The PDK used here is ASAP7 with modified .lib files: the timing, capacitance and power values were changed, while the .lef, .gds and wire RC files are unchanged. All results below are for the modified .lib, and differ from what the original PDK gives.

$ cat src/rtl/fp_mul_pipe.sv
// Three-stage pipelined IEEE-754 style floating-point multiplier with valid/ready handshake.
// Define FP_MUL_SUBNORM_EN for subnormal inputs/results; otherwise subnormals flush to signed zero.
module fp_mul_pipe #(
   parameter int unsigned EXP_W = 8,
   parameter int unsigned MAN_W = 23
) (
   input  logic             CLK,
   input  logic             RST,
   input  logic             Sx,
   input  logic             Sy,
   input  logic [EXP_W-1:0] Ex,
   input  logic [EXP_W-1:0] Ey,
   input  logic [MAN_W-1:0] Mx,
   input  logic [MAN_W-1:0] My,
   input  logic [1:0]       R_mode,
   input  logic             in_valid,
   output logic             in_ready,
   output logic             Sz,
   output logic [EXP_W-1:0] Ez,
   output logic [MAN_W-1:0] Mz,
   output logic             out_valid,
   input  logic             out_ready,
   output logic             invalid_flagex,
   output logic             overflow_flagex,
   output logic             underflow_flagex,
   output logic             inexact_flagex,
   output logic             zero_flagex
);

   localparam int unsigned XW   = EXP_W + 2;
   localparam int unsigned PW   = 2 * MAN_W + 2;
   localparam int unsigned SW   = EXP_W + MAN_W;
   localparam int unsigned BIAS = (1 << (EXP_W - 1)) - 1;
   localparam int unsigned EMAX = (1 << EXP_W) - 1;

   localparam logic [1:0] RM_RNE = 2'b00;
   localparam logic [1:0] RM_RUP = 2'b10;
   localparam logic [1:0] RM_RDN = 2'b11;

   logic advance;
   assign advance  = ~out_valid | out_ready;
   assign in_ready = advance;

`ifdef FP_MUL_SUBNORM_EN
   localparam int unsigned LZW = $clog2(MAN_W + 2);
   localparam int unsigned SHW = $clog2(PW + 1);

   function automatic logic [LZW-1:0] lzc(input logic [MAN_W:0] v);
      lzc = LZW'(MAN_W + 1);
      for (int i = 0; i <= int'(MAN_W); i++)
         if (v[i]) lzc = LZW'(int'(MAN_W) - i);
   endfunction
`endif

   // ---------------- S1: unpack, classify, mantissa product ----------------
   logic x_ez, y_ez, x_eo, y_eo, x_mz, y_mz;
   logic x_nan, y_nan, x_inf, y_inf, x_zero, y_zero;
   logic c_nan, c_inf, c_zero;
   logic [MAN_W:0] sig_x, sig_y;
   logic [XW-1:0]  ex_e, ey_e;

   assign x_ez  = (Ex == '0);
   assign y_ez  = (Ey == '0);
   assign x_eo  = &Ex;
   assign y_eo  = &Ey;
   assign x_mz  = (Mx == '0);
   assign y_mz  = (My == '0);
   assign x_nan = x_eo & ~x_mz;
   assign y_nan = y_eo & ~y_mz;
   assign x_inf = x_eo & x_mz;
   assign y_inf = y_eo & y_mz;
`ifdef FP_MUL_SUBNORM_EN
   assign x_zero = x_ez & x_mz;
   assign y_zero = y_ez & y_mz;
`else
   assign x_zero = x_ez;
   assign y_zero = y_ez;
`endif
   assign c_nan  = x_nan | y_nan | (x_inf & y_zero) | (y_inf & x_zero);
   assign c_inf  = (x_inf | y_inf) & ~c_nan;
   assign c_zero = (x_zero | y_zero) & ~c_nan;

   // Hidden-bit significands; subnormals are normalised with a compensated exponent
   always_comb begin
      sig_x = {~x_ez, Mx};
      sig_y = {~y_ez, My};
      ex_e  = XW'(Ex);
      ey_e  = XW'(Ey);
`ifdef FP_MUL_SUBNORM_EN
      if (x_ez) begin
         ex_e  = XW'(1) - XW'(lzc(sig_x));
         sig_x = sig_x << lzc(sig_x);
      end
      if (y_ez) begin
         ey_e  = XW'(1) - XW'(lzc(sig_y));
         sig_y = sig_y << lzc(sig_y);
      end
`endif
   end

   logic            s1_valid, s1_sign, s1_nan, s1_inf, s1_zero;
   logic [1:0]      s1_rm;
   logic [XW-1:0]   s1_exp;
   logic [PW-1:0]   s1_prod;

   always_ff @(posedge CLK or posedge RST) begin
      if (RST) begin
         s1_valid <= 1'b0;
         s1_sign  <= 1'b0;
         s1_nan   <= 1'b0;
         s1_inf   <= 1'b0;
         s1_zero  <= 1'b0;
         s1_rm    <= '0;
         s1_exp   <= '0;
         s1_prod  <= '0;
      end else if (advance) begin
         s1_valid <= in_valid;
         s1_sign  <= Sx ^ Sy;
         s1_nan   <= c_nan;
         s1_inf   <= c_inf;
         s1_zero  <= c_zero;
         s1_rm    <= R_mode;
         s1_exp   <= ex_e + ey_e - XW'(BIAS);
         s1_prod  <= PW'(sig_x) * PW'(sig_y);
      end
   end

   // ---------------- S2: normalise, exponent adjust ----------------
   logic [PW-2:0] nf;
   logic [XW-1:0] e2_c;
   logic          lost;

   always_comb begin
      if (s1_prod[PW-1]) begin
         nf   = s1_prod[PW-2:0];
         e2_c = s1_exp + XW'(1);
      end else begin
         nf   = {s1_prod[PW-3:0], 1'b0};
         e2_c = s1_exp;
      end
      lost = 1'b0;
`ifdef FP_MUL_SUBNORM_EN
      // Tiny results are denormalised here so rounding sees the final bit positions
      if (e2_c[XW-1] || (e2_c == '0)) begin
         logic [XW-1:0]  sh_full;
         logic [SHW-1:0] sh;
         sh_full = XW'(1) - e2_c;
         sh      = (sh_full > XW'(PW)) ? SHW'(PW) : SHW'(sh_full);
         lost    = |({1'b1, nf} & ~({PW{1'b1}} << sh));
         nf      = (PW-1)'({1'b1, nf} >> sh);
         e2_c    = '0;
      end
`endif
   end

   logic            s2_valid, s2_sign, s2_nan, s2_inf, s2_zero;
   logic [1:0]      s2_rm;
   logic [XW-1:0]   s2_exp;
   logic [MAN_W-1:0] s2_frac;
   logic            s2_g, s2_r, s2_st;

   always_ff @(posedge CLK or posedge RST) begin
      if (RST) begin
         s2_valid <= 1'b0;
         s2_sign  <= 1'b0;
         s2_nan   <= 1'b0;
         s2_inf   <= 1'b0;
         s2_zero  <= 1'b0;
         s2_rm    <= '0;
         s2_exp   <= '0;
         s2_frac  <= '0;
         s2_g     <= 1'b0;
         s2_r     <= 1'b0;
         s2_st    <= 1'b0;
      end else if (advance) begin
         s2_valid <= s1_valid;
         s2_sign  <= s1_sign;
         s2_nan   <= s1_nan;
         s2_inf   <= s1_inf;
         s2_zero  <= s1_zero;
         s2_rm    <= s1_rm;
         s2_exp   <= e2_c;
         s2_frac  <= nf[PW-2 -: MAN_W];
         s2_g     <= nf[MAN_W];
         s2_r     <= nf[MAN_W-1];
         s2_st    <= (|nf[MAN_W-2:0]) | lost;
      end
   end

   // ---------------- S3: round, pack, flags ----------------
   logic             inexact_c, inc, ovf_pre, ovf, tiny, inf_sel;
   logic [EXP_W-1:0] ef;
   logic [SW-1:0]    sum;
   logic             sz_n, inv_n, ovf_n, unf_n, inx_n, zf_n;
   logic [EXP_W-1:0] ez_n;
   logic [MAN_W-1:0] mz_n;

   assign inexact_c = s2_g | s2_r | s2_st;

   always_comb begin
      case (s2_rm)
         RM_RNE:  inc = s2_g & (s2_r | s2_st | s2_frac[0]);
         RM_RUP:  inc = ~s2_sign & inexact_c;
         RM_RDN:  inc = s2_sign & inexact_c;
         default: inc = 1'b0;
      endcase
   end

   // Concatenated add lets a mantissa carry ripple straight into the exponent
   assign ef      = s2_exp[XW-1] ? '0 : s2_exp[EXP_W-1:0];
   assign sum     = {ef, s2_frac} + SW'(inc);
   assign ovf_pre = ~s2_exp[XW-1] & (s2_exp[XW-2:0] >= (XW-1)'(EMAX));
   assign ovf     = ovf_pre | (&sum[SW-1 -: EXP_W]);
   assign tiny    = s2_exp[XW-1] | (sum[SW-1 -: EXP_W] == '0);
   assign inf_sel = (s2_rm == RM_RNE) | ((s2_rm == RM_RUP) & ~s2_sign) |
                    ((s2_rm == RM_RDN) & s2_sign);

   always_comb begin
      sz_n  = 1'b0;
      ez_n  = '0;
      mz_n  = '0;
      inv_n = 1'b0;
      ovf_n = 1'b0;
      unf_n = 1'b0;
      inx_n = 1'b0;
      if (s2_valid) begin
         if (s2_nan) begin
            ez_n  = '1;
            mz_n  = '1;
            inv_n = 1'b1;
         end else if (s2_inf) begin
            sz_n = s2_sign;
            ez_n = '1;
         end else if (s2_zero) begin
            sz_n = s2_sign;
         end else if (ovf) begin
            sz_n  = s2_sign;
            ez_n  = inf_sel ? EXP_W'(EMAX) : EXP_W'(EMAX - 1);
            mz_n  = inf_sel ? '0 : '1;
            ovf_n = 1'b1;
            inx_n = 1'b1;
         end else if (tiny) begin
            sz_n  = s2_sign;
            unf_n = 1'b1;
`ifdef FP_MUL_SUBNORM_EN
            {ez_n, mz_n} = sum;
            inx_n = inexact_c;
`else
            inx_n = 1'b1;
`endif
         end else begin
            sz_n  = s2_sign;
            {ez_n, mz_n} = sum;
            inx_n = inexact_c;
         end
      end
      zf_n = s2_valid & (ez_n == '0) & (mz_n == '0);
   end

   always_ff @(posedge CLK or posedge RST) begin
      if (RST) begin
         out_valid        <= 1'b0;
         Sz               <= 1'b0;
         Ez               <= '0;
         Mz               <= '0;
         invalid_flagex   <= 1'b0;
         overflow_flagex  <= 1'b0;
         underflow_flagex <= 1'b0;
         inexact_flagex   <= 1'b0;
         zero_flagex      <= 1'b0;
      end else if (advance) begin
         out_valid        <= s2_valid;
         Sz               <= sz_n;
         Ez               <= ez_n;
         Mz               <= mz_n;
         invalid_flagex   <= inv_n;
         overflow_flagex  <= ovf_n;
         underflow_flagex <= unf_n;
         inexact_flagex   <= inx_n;
         zero_flagex      <= zf_n;
      end
   end

endmodule

$ cat config.mk
export PLATFORM = asap7
export DESIGN_NAME = fp_mul_pipe
export DESIGN_NICKNAME = d
export VERILOG_FILES = /design/src/rtl/fp_mul_pipe.sv
export SDC_FILE = /design/constraint.sdc
export NUM_CORES = 2
export LEC_CHECK = 0
export BC_NLDM_LIB_FILES = /design/modified/asap7sc7p5t_AO_RVT_FF_nldm_211120.lib /design/modified/asap7sc7p5t_INVBUF_RVT_FF_nldm_220122.lib /design/modified/asap7sc7p5t_OA_RVT_FF_nldm_211120.lib /design/modified/asap7sc7p5t_SIMPLE_RVT_FF_nldm_211120.lib /design/modified/asap7sc7p5t_SEQ_RVT_FF_nldm_220123.lib
export BUFFER_PORTS_ARGS = -buffer_cell BUFx2_ASAP7_75t_R
export CORE_UTILIZATION = 35
export CORNER = BC
export CTS_BUF_LIST = BUFx8_ASAP7_75t_R
export CTS_CLUSTER_SIZE = 10
export DETAILED_ROUTE_END_ITERATION = 16
export PLACE_DENSITY = 0.5
export SYNTH_ARGS = -nofsm -noshare
export SYNTH_HDL_FRONTEND = slang
export SYNTH_SLANG_ARGS = --single-unit
$ cat constraint.sdc
# times in ps, capacitances in fF
create_clock -name CLK -period 1245 [get_ports CLK]
set_input_delay 0 -clock CLK [delete_from_list [all_inputs] [get_ports CLK]]
set_output_delay 0 -clock CLK [all_outputs]
set_load 2 [all_outputs]
$ cat asap7_excerpts/config.mk
# Excerpt of asap7/config.mk
# A value set with ?= is a default, which the design's own settings replace.
export DONT_USE_CELLS          = *x1p*_ASAP7* *xp*_ASAP7*
export DONT_USE_CELLS          += SDF* ICG*
export MIN_ROUTING_LAYER       ?= M2
export MIN_CLK_ROUTING_LAYER   ?= M4
export MAX_ROUTING_LAYER       ?= M7
$ cat asap7_excerpts/tech.lef
# Excerpt of asap7/lef/asap7_tech_1x_201209.lef
LAYER M2
  TYPE ROUTING ;
  DIRECTION HORIZONTAL ;
  WIDTH 0.018 ;
  PITCH 0.045 0.036 ;
END M2
LAYER M3
  TYPE ROUTING ;
  DIRECTION VERTICAL ;
  PITCH 0.036 ;
  WIDTH 0.018 ;
END M3
LAYER M4
  TYPE ROUTING ;
  DIRECTION HORIZONTAL ;
  PITCH 0.048 ;
  WIDTH 0.024 ;
END M4
LAYER M5
  TYPE ROUTING ;
  DIRECTION VERTICAL ;
  PITCH 0.048 ;
  WIDTH 0.024 ;
END M5
LAYER M6
  TYPE ROUTING ;
  DIRECTION HORIZONTAL ;
  PITCH 0.064 ;
  WIDTH 0.032 ;
END M6
LAYER M7
  TYPE ROUTING ;
  DIRECTION VERTICAL ;
  PITCH 0.064 ;
  WIDTH 0.032 ;
  TYPE ROUTING ;
  DIRECTION VERTICAL ;
END M7
# Excerpt of asap7/lef/asap7sc7p5t_28_R_1x_220121a.lef
SITE asap7sc7p5t
  CLASS CORE ;
  SIZE 0.054 BY 0.270 ;
END asap7sc7p5t
$ cat asap7_excerpts/setRC.tcl
# Excerpt of asap7/setRC.tcl
# kohm/um and fF/um, for estimates until the routed wires are extracted.
set_layer_rc -layer M2 -resistance 4.62311E-02 -capacitance 1.84542E-01
set_layer_rc -layer M3 -resistance 3.63251E-02 -capacitance 1.53955E-01
set_layer_rc -layer M4 -resistance 2.03083E-02 -capacitance 1.89434E-01
set_layer_rc -layer M5 -resistance 1.93005E-02 -capacitance 1.71593E-01
set_layer_rc -layer M6 -resistance 1.18619E-02 -capacitance 1.76146E-01
set_layer_rc -layer M7 -resistance 1.25311E-02 -capacitance 1.47030E-01
set_wire_rc -signal -resistance 3.23151E-02 -capacitance 1.73323E-01
set_wire_rc -clock -resistance 5.13971E-02 -capacitance 1.44549E-01
$ cat asap7_excerpts/modified/cells.lib
/* modified .lib: these are not the original PDK's values */
/* Excerpt of the modified library that the flow read. Cells: for some kinds of gate, the type with
   the most total area after synthesis. Some cells of the worst setup path after layout are
   included. Delay tables are given for some arcs of that path, cut to the rows and columns near its
   slews and loads. Of an arc's conditions, only those that set its delay on the path are kept.
   Further tables are examples, with their first few index points only. Units and nominal
   conditions, the same in each file, are given once. Other cells, attributes and tables are
   omitted. */
/* /design/modified/asap7sc7p5t_AO_RVT_FF_nldm_211120.lib (modified) */
library (asap7sc7p5t_AO_RVT_FF_nldm_211120) {
  delay_model : table_lookup;
  capacitive_load_unit (1,ff);
  leakage_power_unit : "1pW";
  time_unit : "1ps";
  voltage_unit : "1V";
  nom_voltage : 0.77;
  lu_table_template (delay_template_7x7_x1) {
    variable_1 : input_net_transition;
    variable_2 : total_output_net_capacitance;
  }
  cell (AO21x1_ASAP7_75t_R) {
    area : 0.08748;
    leakage_power () {
      value : 132.864;
    }
    pin (Y) {
      direction : output;
      function : "(A1 * A2) + (B)";
      max_capacitance : 46.08;
    }
    pin (A1) {
      direction : input;
      capacitance : 0.694409;
      rise_capacitance : 0.694409;
      fall_capacitance : 0.684989;
    }
    pin (A2) {
      direction : input;
      capacitance : 0.710274;
      rise_capacitance : 0.710274;
      fall_capacitance : 0.710081;
    }
    pin (B) {
      direction : input;
      capacitance : 0.710599;
      rise_capacitance : 0.702036;
      fall_capacitance : 0.710599;
    }
  }
  cell (AO221x2_ASAP7_75t_R) {
    area : 0.16038;
    pin (Y) {
      direction : output;
      function : "(A1 * A2) + (B1 * B2) + (C)";
      max_capacitance : 92.16;
      timing () {
        related_pin : "C";
        timing_sense : positive_unate;
        timing_type : combinational;
        when : "(A1 * !A2 * !B1 * !B2)";
        cell_rise (delay_template_7x7_x1) {
          index_1 ("5, 10, 20");
          index_2 ("1.44, 2.88");
          values ( \
            "22.7363, 26.277", \
            "25.0181, 28.5528", \
            "29.3645, 32.8768" \
          );
        }
      }
    }
    pin (A1) {
      direction : input;
      capacitance : 0.586817;
      rise_capacitance : 0.578698;
      fall_capacitance : 0.586817;
    }
    pin (A2) {
      direction : input;
      capacitance : 0.54816;
      rise_capacitance : 0.545813;
      fall_capacitance : 0.54816;
    }
    pin (B1) {
      direction : input;
      capacitance : 0.639104;
      rise_capacitance : 0.639006;
      fall_capacitance : 0.639104;
    }
    pin (B2) {
      direction : input;
      capacitance : 0.601587;
      rise_capacitance : 0.601587;
      fall_capacitance : 0.596334;
    }
    pin (C) {
      direction : input;
      capacitance : 0.598078;
      rise_capacitance : 0.589906;
      fall_capacitance : 0.598078;
    }
  }
}
/* /design/modified/asap7sc7p5t_INVBUF_RVT_FF_nldm_220122.lib (modified) */
library (asap7sc7p5t_INVBUF_RVT_FF_nldm_211120) {
  lu_table_template (delay_template_7x7_x1) {
    variable_1 : input_net_transition;
    variable_2 : total_output_net_capacitance;
  }
  cell (BUFx2_ASAP7_75t_R) {
    area : 0.0729;
    leakage_power () {
      value : 143.515;
    }
    pin (Y) {
      direction : output;
      function : "A";
      max_capacitance : 92.16;
      timing () {
        related_pin : "A";
        timing_sense : positive_unate;
        timing_type : combinational;
        cell_fall (delay_template_7x7_x1) {
          index_1 ("5, 10");
          index_2 ("11.52, 23.04");
          values ( \
            "32.4265, 48.9807", \
            "34.4046, 50.9771" \
          );
        }
      }
    }
    pin (A) {
      direction : input;
      capacitance : 0.571272;
      rise_capacitance : 0.571272;
      fall_capacitance : 0.570939;
    }
  }
  cell (INVx1_ASAP7_75t_R) {
    area : 0.04374;
    leakage_power () {
      value : 49.5766;
    }
    pin (Y) {
      direction : output;
      function : "!A";
      max_capacitance : 46.08;
      timing () {
        related_pin : "A";
        timing_sense : negative_unate;
        timing_type : combinational;
        cell_rise (delay_template_7x7_x1) {
          index_1 ("20, 40, 80");
          index_2 ("0.72, 1.44, 2.88, 5.76");
          values ( \
            "10.5973, 14.0966, 19.6106, 28.887", \
            "14.1308, 18.7712, 26.1577, 37.3425", \
            "18.9928, 25.364, 35.2104, 50.268" \
          );
        }
      }
    }
    pin (A) {
      direction : input;
      capacitance : 0.670042;
      rise_capacitance : 0.670004;
      fall_capacitance : 0.670042;
    }
  }
}
/* /design/modified/asap7sc7p5t_OA_RVT_FF_nldm_211120.lib (modified) */
library (asap7sc7p5t_OA_RVT_FF_nldm_211120) {
  lu_table_template (delay_template_7x7_x1) {
    variable_1 : input_net_transition;
    variable_2 : total_output_net_capacitance;
  }
  cell (OA211x2_ASAP7_75t_R) {
    area : 0.11664;
    leakage_power () {
      value : 126.35;
    }
    pin (Y) {
      direction : output;
      function : "(A1 * B * C) + (A2 * B * C)";
      max_capacitance : 92.16;
      timing () {
        related_pin : "A2";
        timing_sense : positive_unate;
        timing_type : combinational;
        cell_rise (delay_template_7x7_x1) {
          index_1 ("20, 40, 80");
          index_2 ("1.44, 2.88");
          values ( \
            "32.3529, 36.3592", \
            "38.2278, 42.3352", \
            "45.9969, 50.1554" \
          );
        }
      }
    }
    pin (A1) {
      direction : input;
      capacitance : 0.568224;
      rise_capacitance : 0.563471;
      fall_capacitance : 0.568224;
    }
    pin (A2) {
      direction : input;
      capacitance : 0.59894;
      rise_capacitance : 0.59857;
      fall_capacitance : 0.59894;
    }
    pin (B) {
      direction : input;
      capacitance : 0.458868;
      rise_capacitance : 0.458868;
      fall_capacitance : 0.451806;
    }
    pin (C) {
      direction : input;
      capacitance : 0.469624;
      rise_capacitance : 0.469624;
      fall_capacitance : 0.461099;
    }
  }
}
/* /design/modified/asap7sc7p5t_SIMPLE_RVT_FF_nldm_211120.lib (modified) */
library (asap7sc7p5t_SIMPLE_RVT_FF_nldm_250407) {
  lu_table_template (delay_template_7x7) {
    variable_1 : input_net_transition;
    variable_2 : total_output_net_capacitance;
  }
  power_lut_template (power_template_7x7) {
    variable_1 : input_transition_time;
    variable_2 : total_output_net_capacitance;
  }
  cell (AND2x2_ASAP7_75t_R) {
    area : 0.08748;
    cell_leakage_power : 124.29;
    leakage_power () {
      value : 124.29;
    }
    pin (Y) {
      direction : output;
      function : "(A * B)";
      max_capacitance : 92.16;
      internal_power () {
        related_pin : "B";
        rise_power (power_template_7x7) {
          index_1 ("5, 10, 20");
          index_2 ("1.44, 2.88, 5.76");
          values ( \
            "0.5486, 0.56692, 0.584553", \
            "0.540305, 0.556318, 0.575735", \
            "0.529865, 0.53977, 0.560568" \
          );
        }
      }
    }
    pin (A) {
      direction : input;
      capacitance : 0.458077;
      rise_capacitance : 0.458077;
      fall_capacitance : 0.448931;
    }
    pin (B) {
      direction : input;
      capacitance : 0.467379;
      rise_capacitance : 0.466673;
      fall_capacitance : 0.467379;
    }
  }
  cell (AND3x1_ASAP7_75t_R) {
    area : 0.08748;
    pin (Y) {
      direction : output;
      function : "(A * B * C)";
      max_capacitance : 46.08;
      timing () {
        related_pin : "C";
        timing_sense : positive_unate;
        timing_type : combinational;
        cell_rise (delay_template_7x7) {
          index_1 ("20, 40, 80");
          index_2 ("0.72, 1.44");
          values ( \
            "27.9338, 31.7691", \
            "30.4727, 34.4151", \
            "34.4046, 38.4499" \
          );
        }
      }
    }
    pin (A) {
      direction : input;
      capacitance : 0.529191;
      rise_capacitance : 0.528462;
      fall_capacitance : 0.529191;
    }
    pin (B) {
      direction : input;
      capacitance : 0.496082;
      rise_capacitance : 0.496082;
      fall_capacitance : 0.487034;
    }
    pin (C) {
      direction : input;
      capacitance : 0.522788;
      rise_capacitance : 0.522788;
      fall_capacitance : 0.513117;
    }
  }
  cell (FAx1_ASAP7_75t_R) {
    area : 0.20412;
    cell_leakage_power : 235.597;
    leakage_power () {
      value : 235.597;
    }
    pin (CON) {
      direction : output;
      function : "(!A * !B) + (!A * !CI) + (!B * !CI)";
      max_capacitance : 46.08;
      internal_power () {
        related_pin : "CI";
        rise_power (power_template_7x7) {
          index_1 ("5, 10");
          index_2 ("0.72, 1.44, 2.88");
          values ( \
            "0.451037, 0.454143, 0.456431", \
            "0.444399, 0.44927, 0.453478" \
          );
        }
      }
    }
    pin (SN) {
      direction : output;
      function : "(A * B * !CI) + (A * !B * CI) + (!A * B * CI) + (!A * !B * !CI)";
      max_capacitance : 46.08;
    }
    pin (A) {
      direction : input;
      capacitance : 1.61419;
      rise_capacitance : 1.61419;
      fall_capacitance : 1.61271;
    }
    pin (B) {
      direction : input;
      capacitance : 1.77116;
      rise_capacitance : 1.76858;
      fall_capacitance : 1.77116;
    }
    pin (CI) {
      direction : input;
      capacitance : 1.30452;
      rise_capacitance : 1.30274;
      fall_capacitance : 1.30452;
    }
  }
  cell (MAJx2_ASAP7_75t_R) {
    area : 0.13122;
    pin (Y) {
      direction : output;
      function : "(A * B) + (A * C) + (B * C)";
      max_capacitance : 92.16;
      timing () {
        related_pin : "C";
        timing_sense : positive_unate;
        timing_type : combinational;
        when : "(!A * B)";
        cell_fall (delay_template_7x7) {
          index_1 ("5, 10, 20, 40");
          index_2 ("1.44, 2.88, 5.76");
          values ( \
            "22.7901, 25.7678, 30.6774", \
            "24.3743, 27.3493, 32.2656", \
            "27.2319, 30.2006, 35.1195", \
            "31.8417, 34.8895, 39.897" \
          );
        }
      }
    }
    pin (A) {
      direction : input;
      capacitance : 0.52147;
      rise_capacitance : 0.52147;
      fall_capacitance : 0.521229;
    }
    pin (B) {
      direction : input;
      capacitance : 0.988053;
      rise_capacitance : 0.979324;
      fall_capacitance : 0.988053;
    }
    pin (C) {
      direction : input;
      capacitance : 0.850877;
      rise_capacitance : 0.848863;
      fall_capacitance : 0.850877;
    }
  }
  cell (NAND2x1_ASAP7_75t_R) {
    area : 0.08748;
    cell_leakage_power : 119.757;
    leakage_power () {
      value : 119.757;
    }
    pin (Y) {
      direction : output;
      function : "(!A) + (!B)";
      max_capacitance : 46.08;
      timing () {
        related_pin : "A";
        timing_sense : negative_unate;
        timing_type : combinational;
        cell_rise (delay_template_7x7) {
          index_1 ("5, 10");
          index_2 ("0.72, 1.44");
          values ( \
            "10.4692, 13.1722", \
            "12.6819, 15.4011" \
          );
        }
      }
    }
    pin (A) {
      direction : input;
      capacitance : 1.1653;
      rise_capacitance : 1.1653;
      fall_capacitance : 1.12893;
    }
    pin (B) {
      direction : input;
      capacitance : 1.16699;
      rise_capacitance : 1.16526;
      fall_capacitance : 1.16699;
    }
  }
  cell (NOR2x1_ASAP7_75t_R) {
    area : 0.08748;
    cell_leakage_power : 38.992;
    leakage_power () {
      value : 38.992;
    }
    pin (Y) {
      direction : output;
      function : "(!A * !B)";
      max_capacitance : 46.08;
      timing () {
        related_pin : "A";
        timing_sense : negative_unate;
        timing_type : combinational;
        cell_rise (delay_template_7x7) {
          index_1 ("5, 10, 20");
          index_2 ("0.72, 1.44");
          values ( \
            "8.10003, 10.3552", \
            "9.55497, 11.8821", \
            "11.4294, 14.204" \
          );
        }
      }
    }
    pin (A) {
      direction : input;
      capacitance : 1.04586;
      rise_capacitance : 1.01064;
      fall_capacitance : 1.04586;
    }
    pin (B) {
      direction : input;
      capacitance : 1.06002;
      rise_capacitance : 1.06002;
      fall_capacitance : 1.05814;
    }
  }
  cell (OR3x1_ASAP7_75t_R) {
    area : 0.08748;
    cell_leakage_power : 121.587;
    leakage_power () {
      value : 121.587;
    }
    pin (Y) {
      direction : output;
      function : "(A) + (B) + (C)";
      max_capacitance : 46.08;
      timing () {
        related_pin : "A";
        timing_sense : positive_unate;
        timing_type : combinational;
        cell_rise (delay_template_7x7) {
          index_1 ("5, 10");
          index_2 ("0.72, 1.44, 2.88");
          values ( \
            "8.58756, 10.3768, 13.7306", \
            "9.79729, 11.5888, 14.949" \
          );
        }
      }
    }
    pin (A) {
      direction : input;
      capacitance : 0.751749;
      rise_capacitance : 0.751749;
      fall_capacitance : 0.750337;
    }
    pin (B) {
      direction : input;
      capacitance : 0.705165;
      rise_capacitance : 0.691679;
      fall_capacitance : 0.705165;
    }
    pin (C) {
      direction : input;
      capacitance : 0.743208;
      rise_capacitance : 0.728137;
      fall_capacitance : 0.743208;
    }
  }
  cell (TIEHIx1_ASAP7_75t_R) {
    area : 0.04374;
    cell_leakage_power : 0.934034;
    leakage_power () {
      value : 0.934034;
    }
    pin (H) {
      direction : output;
      function : "1";
    }
  }
  cell (XNOR2x2_ASAP7_75t_R) {
    area : 0.16038;
    cell_leakage_power : 226.917;
    leakage_power () {
      value : 226.917;
    }
    pin (Y) {
      direction : output;
      function : "(A * B) + (!A * !B)";
      max_capacitance : 92.16;
      timing () {
        related_pin : "B";
        timing_sense : negative_unate;
        timing_type : combinational;
        when : "!A";
        cell_fall (delay_template_7x7) {
          index_1 ("20, 40");
          index_2 ("1.44, 2.88, 5.76");
          values ( \
            "22.413, 24.5117, 27.9623", \
            "24.5538, 26.6331, 30.0541" \
          );
        }
      }
    }
    pin (A) {
      direction : input;
      capacitance : 1.2554;
      rise_capacitance : 1.24796;
      fall_capacitance : 1.2554;
    }
    pin (B) {
      direction : input;
      capacitance : 1.17663;
      rise_capacitance : 1.17663;
      fall_capacitance : 1.06513;
    }
  }
}
/* /design/modified/asap7sc7p5t_SEQ_RVT_FF_nldm_220123.lib (modified) */
library (asap7sc7p5t_SEQ_RVT_FF_nldm_220123) {
  lu_table_template (delay_template_7x7) {
    variable_1 : input_net_transition;
    variable_2 : total_output_net_capacitance;
  }
  power_lut_template (passive_power_template_7x1) {
    variable_1 : input_transition_time;
  }
  cell (DFFASRHQNx1_ASAP7_75t_R) {
    area : 0.37908;
    leakage_power () {
      value : 165.884;
    }
    pin (QN) {
      direction : output;
      function : "IQN";
      max_capacitance : 46.08;
      timing () {
        related_pin : "CLK";
        timing_sense : non_unate;
        timing_type : rising_edge;
        cell_rise (delay_template_7x7) {
          index_1 ("5, 10");
          index_2 ("0.72, 1.44");
          values ( \
            "38.0522, 41.6901", \
            "39.6128, 43.261" \
          );
        }
      }
    }
    pin (CLK) {
      direction : input;
      capacitance : 0.503152;
      rise_capacitance : 0.503152;
      fall_capacitance : 0.502958;
      internal_power () {
        when : "(!D * !RESETN * !SETN * !QN)";
        rise_power (passive_power_template_7x1) {
          index_1 ("5, 10");
          values ( \
            "0.177285, 0.17472" \
          );
        }
      }
    }
    pin (D) {
      direction : input;
      capacitance : 0.623429;
      rise_capacitance : 0.623429;
      fall_capacitance : 0.620511;
    }
    pin (RESETN) {
      direction : input;
      capacitance : 0.802909;
      rise_capacitance : 0.802909;
      fall_capacitance : 0.800303;
    }
    pin (SETN) {
      direction : input;
      capacitance : 1.16446;
      rise_capacitance : 1.16211;
      fall_capacitance : 1.16446;
    }
    ff (IQN,IQNN) {
      clear : "!SETN";
      clocked_on : "CLK";
      next_state : "!D";
      preset : "!RESETN";
    }
  }
}
# results with the modified .lib
# After elaboration in Yosys (flattened, before gate mapping)
# Cells that the tools add are included.
[word_totals]
elab_cells = 126
in_bits = 70
register_bits = 146
[op_classes]
mux = 39
n_eq_ne = 2
multipliers = 1
n_addsub = 4
bitwise_logic = 39
magnitude_cmp = 1
reduce_logical = 12
[ops]
columns = ["op", "n"]
rows = [
  ["two-way mux 23 bit", 7],
  ["logical NOT 23 bit", 3],
  ["two-way mux 8 bit", 7],
  ["multiplier 24 x 24 -> 48 bit", 1],
  ["two-way mux 47 bit", 1],
  ["logical NOT 8 bit", 4],
  ["adder 31 x 1 -> 31 bit", 1],
  ["AND reduction 8 bit", 3],
  ["two-way mux 1 bit", 22],
  ["OR reduction 22 bit", 1],
  ["bitwise AND 1 bit", 16],
  ["bitwise OR 1 bit", 14],
  ["adder 10 x 1 -> 10 bit (second input constant)", 1],
  ["two-way mux 10 bit", 1],
  ["subtractor 9 x 7 -> 10 bit (second input constant)", 1],
  ["adder 8 x 8 -> 9 bit", 1],
  [">= comparator 9 x 8 -> 1 bit (second input constant)", 1],
  ["inverter 1 bit", 8],
  ["== test 2 bit (second input constant)", 2],
  ["case mux 1 bit (3 select lines)", 1],
  ["logical NOT 2 bit", 1],
  ["XOR 1 bit", 1],
]

# Logic depth before layout (Yosys ltp)
[logic_depth]
depth_word = 16
depth_mapped = 30

# Least setup slack after synthesis
# OpenSTA, ideal clock, no wires.
[synth_path]
kind = "input to register"
from = "in Mx[0]"
to = "reg s1_prod[47]"
path_stages = 28
t_required_ps = 1229.3
path_buffers = 4
t_arrival_ps = 866.3
setup_slack_ps = 363.0
cell_sequence = "BUFx2 > BUFx2 > BUFx2 > BUFx2 > AND2x2 > FAx1 > INVx1 > FAx1 > INVx1 > AND3x1 > AO21x1 > AO22x1 > AO32x1 > XNOR2x2 > AND2x2 > FAx1 > INVx1 > FAx1 > MAJx2 > MAJx2 > OA221x2 > OA211x2 > AOI22x1 > AO211x2 > AND4x1 > AND4x1 > OA211x2 > AO221x2"
[synth_via]
elab_chain_len = 1
[synth_lines]
columns = ["element", "line", "source"]
rows = [
  ["start, declared", "13", "input logic [MAN_W-1:0] Mx,"],
  ["multiplier 24 x 24 -> 48 bit", "124", "s1_prod <= PW'(sig_x) * PW'(sig_y);"],
  ["end signal, assigned", "124", ""],
  ["end, declared", "104", "logic [PW-1:0] s1_prod;"],
]
# No other way between the ends.
# A chain may end at the register's enable or synchronous reset.

# Final worst setup path
[layout_path]
from = "in My[0]"
to = "reg s1_prod[47]"
[layout_via]
elab_chain_len = 1
[layout_lines]
columns = ["element", "line", "source"]
rows = [
  ["start, declared", "14", "input logic [MAN_W-1:0] My,"],
  ["multiplier 24 x 24 -> 48 bit", "124", ""],
]
# No other way between the ends.

# Use of the excerpt's cells after synthesis
[synth_cell_usage]
columns = ["cell_type", "n", "total_area_um2"]
rows = [
  ["FAx1", 477, 97.365],
  ["DFFASRHQNx1", 146, 55.346],
  ["AND2x2", 598, 52.313],
  ["INVx1", 904, 39.541],
  ["XNOR2x2", 156, 25.019],
  ["NAND2x1", 133, 11.635],
  ["BUFx2", 156, 11.372],
  ["AO21x1", 116, 10.148],
  ["NOR2x1", 90, 7.873],
  ["MAJx2", 45, 5.905],
  ["OR3x1", 58, 5.074],
  ["OA211x2", 39, 4.549],
  ["AND3x1", 39, 3.412],
  ["AO221x2", 1, 0.160],
  ["TIEHIx1", 1, 0.044],
  ["types not in the excerpt (27)", 384, 49.280],
  ["all cells", 3343, 379.036],
]

# Worst setup path after layout, arc by arc
# With extracted wires. A load is pins plus wire; the timer also models wire resistance, so a delay can differ from the table's value at that load.
[layout_path_start]
kind = "input to register"
input_arrival_ps = 0.0
[layout_arcs]
columns = ["cell_type", "arc", "edge_in_out", "wire_delay_in_ps", "input_transition_ps", "fanout", "load_fF", "cell_delay_ps", "t_out_ps"]
rows = [
  ["BUFx2", "A->Y", "fall->fall", 0.1, 0.3, 29, 22.68, 40.9, 41.0],
  ["AND2x2", "A->Y", "fall->fall", 9.8, 85.7, 1, 1.86, 50.0, 100.8],
  ["FAx1", "B->CON", "fall->rise", 0.1, 15.8, 2, 2.22, 30.4, 131.3],
  ["FAx1", "CON->SN", "rise->fall", 0.0, 46.9, 1, 0.74, 17.0, 148.3],
  ["INVx1", "A->Y", "fall->rise", 0.0, 23.9, 1, 1.62, 15.7, 164.0],
  ["FAx1", "A->SN", "rise->fall", 0.0, 19.3, 3, 2.99, 68.5, 232.6],
  ["INVx1", "A->Y", "fall->rise", 0.2, 73.0, 4, 3.12, 34.7, 267.4],
  ["AND3x1", "C->Y", "rise->rise", 0.2, 43.6, 1, 0.76, 31.0, 298.6],
  ["AO21x1", "B->Y", "rise->rise", 0.1, 16.9, 1, 0.59, 18.6, 317.2],
  ["AO22x1", "A2->Y", "rise->rise", 0.0, 13.3, 1, 0.66, 26.1, 343.4],
  ["AO32x1", "B1->Y", "rise->rise", 0.1, 16.4, 1, 1.25, 31.8, 375.2],
  ["XNOR2x2", "B->Y", "rise->fall", 0.1, 21.1, 2, 1.70, 22.9, 398.2],
  ["[3 not listed]", "n/a", "n/a", "n/a", "n/a", "n/a", "n/a", "n/a", "n/a"],
  ["INVx1", "A->Y", "fall->rise", 0.1, 44.8, 1, 1.82, 21.5, 515.5],
  ["FAx1", "B->CON", "rise->fall", 0.1, 26.7, 2, 2.27, 29.0, 544.6],
  ["MAJx2", "C->Y", "fall->fall", 0.2, 38.3, 1, 0.92, 30.3, 575.1],
  ["MAJx2", "C->Y", "fall->fall", 0.1, 11.9, 3, 3.26, 28.4, 603.6],
  ["OA221x2", "B2->Y", "fall->fall", 0.2, 17.8, 3, 3.32, 42.0, 645.8],
  ["OA211x2", "A1->Y", "fall->fall", 0.6, 21.4, 5, 5.99, 46.3, 692.8],
  ["AOI22x1", "B2->Y", "fall->rise", 1.9, 33.4, 2, 2.93, 29.5, 724.2],
  ["AO211x2", "A1->Y", "rise->rise", 0.6, 38.4, 3, 2.53, 45.5, 770.4],
  ["AND4x1", "B->Y", "rise->rise", 0.4, 19.1, 2, 1.72, 39.4, 810.2],
  ["AND4x1", "D->Y", "rise->rise", 0.1, 24.6, 2, 1.72, 40.2, 850.4],
  ["OA211x2", "A2->Y", "rise->rise", 0.1, 24.3, 1, 0.63, 31.4, 881.9],
  ["AO221x2", "C->Y", "rise->rise", 0.0, 12.9, 1, 0.67, 24.4, 906.3],
]
[layout_capture]
t_arrival_ps = 906.4
t_required_ps = 1288.3
setup_slack_ps = 382.0

# results with the modified .lib
==> out/qor.yml <==
detailed_routing:
  drc: 0
  drt_iter0_drc: 631
  wl_per_cell_um: 2.19
  routed_wl_um: 8400
  via_count: 25000
  firstDrtPassIters: 4
  detail-route-antenna-nets: 0
  routed_via_density: 6.53
cts:
  htreeDepth: 4
  cts_buffers: 17
  cts.sinks: 146
  tritoncts: "done"
  clk_pin_slew_ps: 19
  root_buffer: "BUFx8"
  clock_latency_ps: 63
  clock_path_buffers: 2
  cts_resized: 0
sta:
  setup_viol: 0
  relSlewSlack: 0.188
  hold-worst-slack_ps: -0.990
  period_share: 0.693
  slew_violations: 0
  min_period_ps: 863
  hold_viol: 1
  finalWorstSetupSlack_ps: 382
  clock_skew_ps: 5.55
  tightest_slew_ps: 260
  rsz0062_at_grt: "false"
  tns_ps: 0
  fmax_mhz: 1160
floorplan:
  fp-row-count: 121
  die_height_um: 34.9
  die_w_um: 34.9
  coreArea_um2: 1070
  start_util: 0.353
  die-area_um2: 1220
  ioPinCount: 109
run_status:
  run_status: "finished, violations left"
  violations: "hold timing"
synth:
  ys_seq_elements: 146
  synth_top_area_frac: 0.257
  synth_flop_cell: "DFFASRHQNx1"
  syn_avg_cell_area_um2: 0.113
  synth.area.top_cells: "FAx1, DFFASRHQNx1, AND2x2"
  syn_inst: 3343
  yosysWarnings: 1
  synth.cell_area_um2: 379
  ys_seq_area_frac: 0.146
  synth-async-reset-ratio: 1.00
  synth_cell_type_count: 42
  synth_top_area_cell: "FAx1"
critical_path:
  cp.depth: 25
  startpoint: "My[0]"
  max_stage_delay_ps: 71
  cp_common_cell: "FAx1"
  r2r_slack_ps: 744
  ff2ff_path_depth: 6
  r2r_start: "out_valid"
  r2r_end: "Mz[15]"
  crit_path_end_kind: "flip-flop"
  worstPathMaxFanout: 29
  startpoint_type: "input port"
  crit_path_top_delay_cell: "FAx1"
  crit_family: "compound AO/OA/AOI/OAI gates"
  arrival_ps: 906
  required_ps: 1288
  endpoint: "s1_prod[47]"
  crit_buf_inv: 4
  worstSetupPathType: "input port to flip-flop"
final_layout:
  finalNonFillerCells: 3830
  area_growth_pct: 5.79
  layout_common_cells: "INVx1, AND2x2, FAx1"
  layout.nets: 4061
  num_antenna_cells: 0
  drive_gt1_frac: 0.356
  final_common_cell: "INVx1"
grt:
  grt_overflow_total: 0
  grt_max_degree: 118
  grt_usage: 0.0850
  grt_pass1_vias: 24000
  grt_pass1_wl_um: 13300
place:
  dp_slack_ps: 320
  io_buffers: 108
  dp_cells: 3744
  gp_congestion: 0.578
  hpwl_um: 6520
run:
  max_cap_viol_count: 0
worst_hold_path:
  hp-class: "input port to asynchronous set/reset pin"
==> kinds of logic after synthesis <==
logic type	share of synthesized area
other	0.000115
flip-flops	0.146
XOR/XNOR	0.110
AND/OR/NAND/NOR	0.243
buffers and inverters	0.135
AO/OA/AOI/OAI	0.0934
adder cells (fa/ha/maj)	0.272
==> timing repair <==
| action | CTS | global route |
|---|---|---|
| endpoints found under the hold margin | 57 | 0 |
| hold buffers | 54 | 0 |
| setup buffers | 0 | 0 |
| endpoints found under the setup margin | 0 | 0 |
==> stage by stage <==
| step | area (µm²) | util |
|---|---|---|
| final | 401 | 0.374 |
| after global routing | 401 | 0.374 |
| after CTS | 401 | 0.374 |
| after detailed placement | 391 | 0.365 |
| after global placement | 391 | 0.365 |
| after floorplan | 385 | - |
==> sequential cells by signal, summed over array words and instances (netlist names), 2 cells and up <==
signal,flops
s1_prod,48
Mz,23
s2_frac,23
s1_exp,10
s2_exp,10
Ez,8
s1_rm,2
s2_rm,2
==> how the worst min path moves through the flow <==
stage,slack [ps],endpoint,depth (start not counted)
floorplan,6,s1_exp[1],2
global placement,25,s1_valid,2
detailed placement,25,s1_valid,2
CTS,0.5,s1_inf,4
global route,2,s1_exp[2],4
finish,-1,s1_exp[2],4
==> cells in the mapped netlist (45+ instances only) <==
cell type	n
XOR2x2	103
INVx1	904
AND2x2	598
AO21x1	116
XNOR2x2	156
FAx1	477
BUFx2	156
MAJx2	45
OR3x1	58
NOR2x1	90
OR2x2	51
NAND2x1	133
DFFASRHQNx1	146
==> final cells by class <==
class,instances,area (µm²)
clock buffer,18,3.15
clock inverter,14,2.92
fill,5713,672
inverter,905,39.7
multi-input combinational,2131,272
sequential,146,55.3
tap,303,8.84
tie,146,6.39
timing repair buffer,167,12.3
==> layer usage <==
metal / global-route usage / vias to the layer above / routed length (µm) / share of wire
M5: 0.0102 / 0 / 119 / 0.014
M4: 0.0176 / 87 / 612 / 0.073
M1: - / 8976 / - / -
M6: 0 / 0 / 0 / 0
M7: 0 / - / 0 / 0
M2: 0.220 / 14900 / 3600 / 0.43
M3: 0.167 / 994 / 4070 / 0.48
==> worst reg2reg max path, stage by stage (launching register included) <==
cell and delay (ps):
DFFASRHQNx1 62, NOR2x2 15, BUFx6f 50, INVx3 113, AND5x1 93, AO32x1 95
AO221x1 69
Power is left out: the tool's default activity adds up to more than one toggle a clock period on the data nets, which glitch-free logic cannot reach.
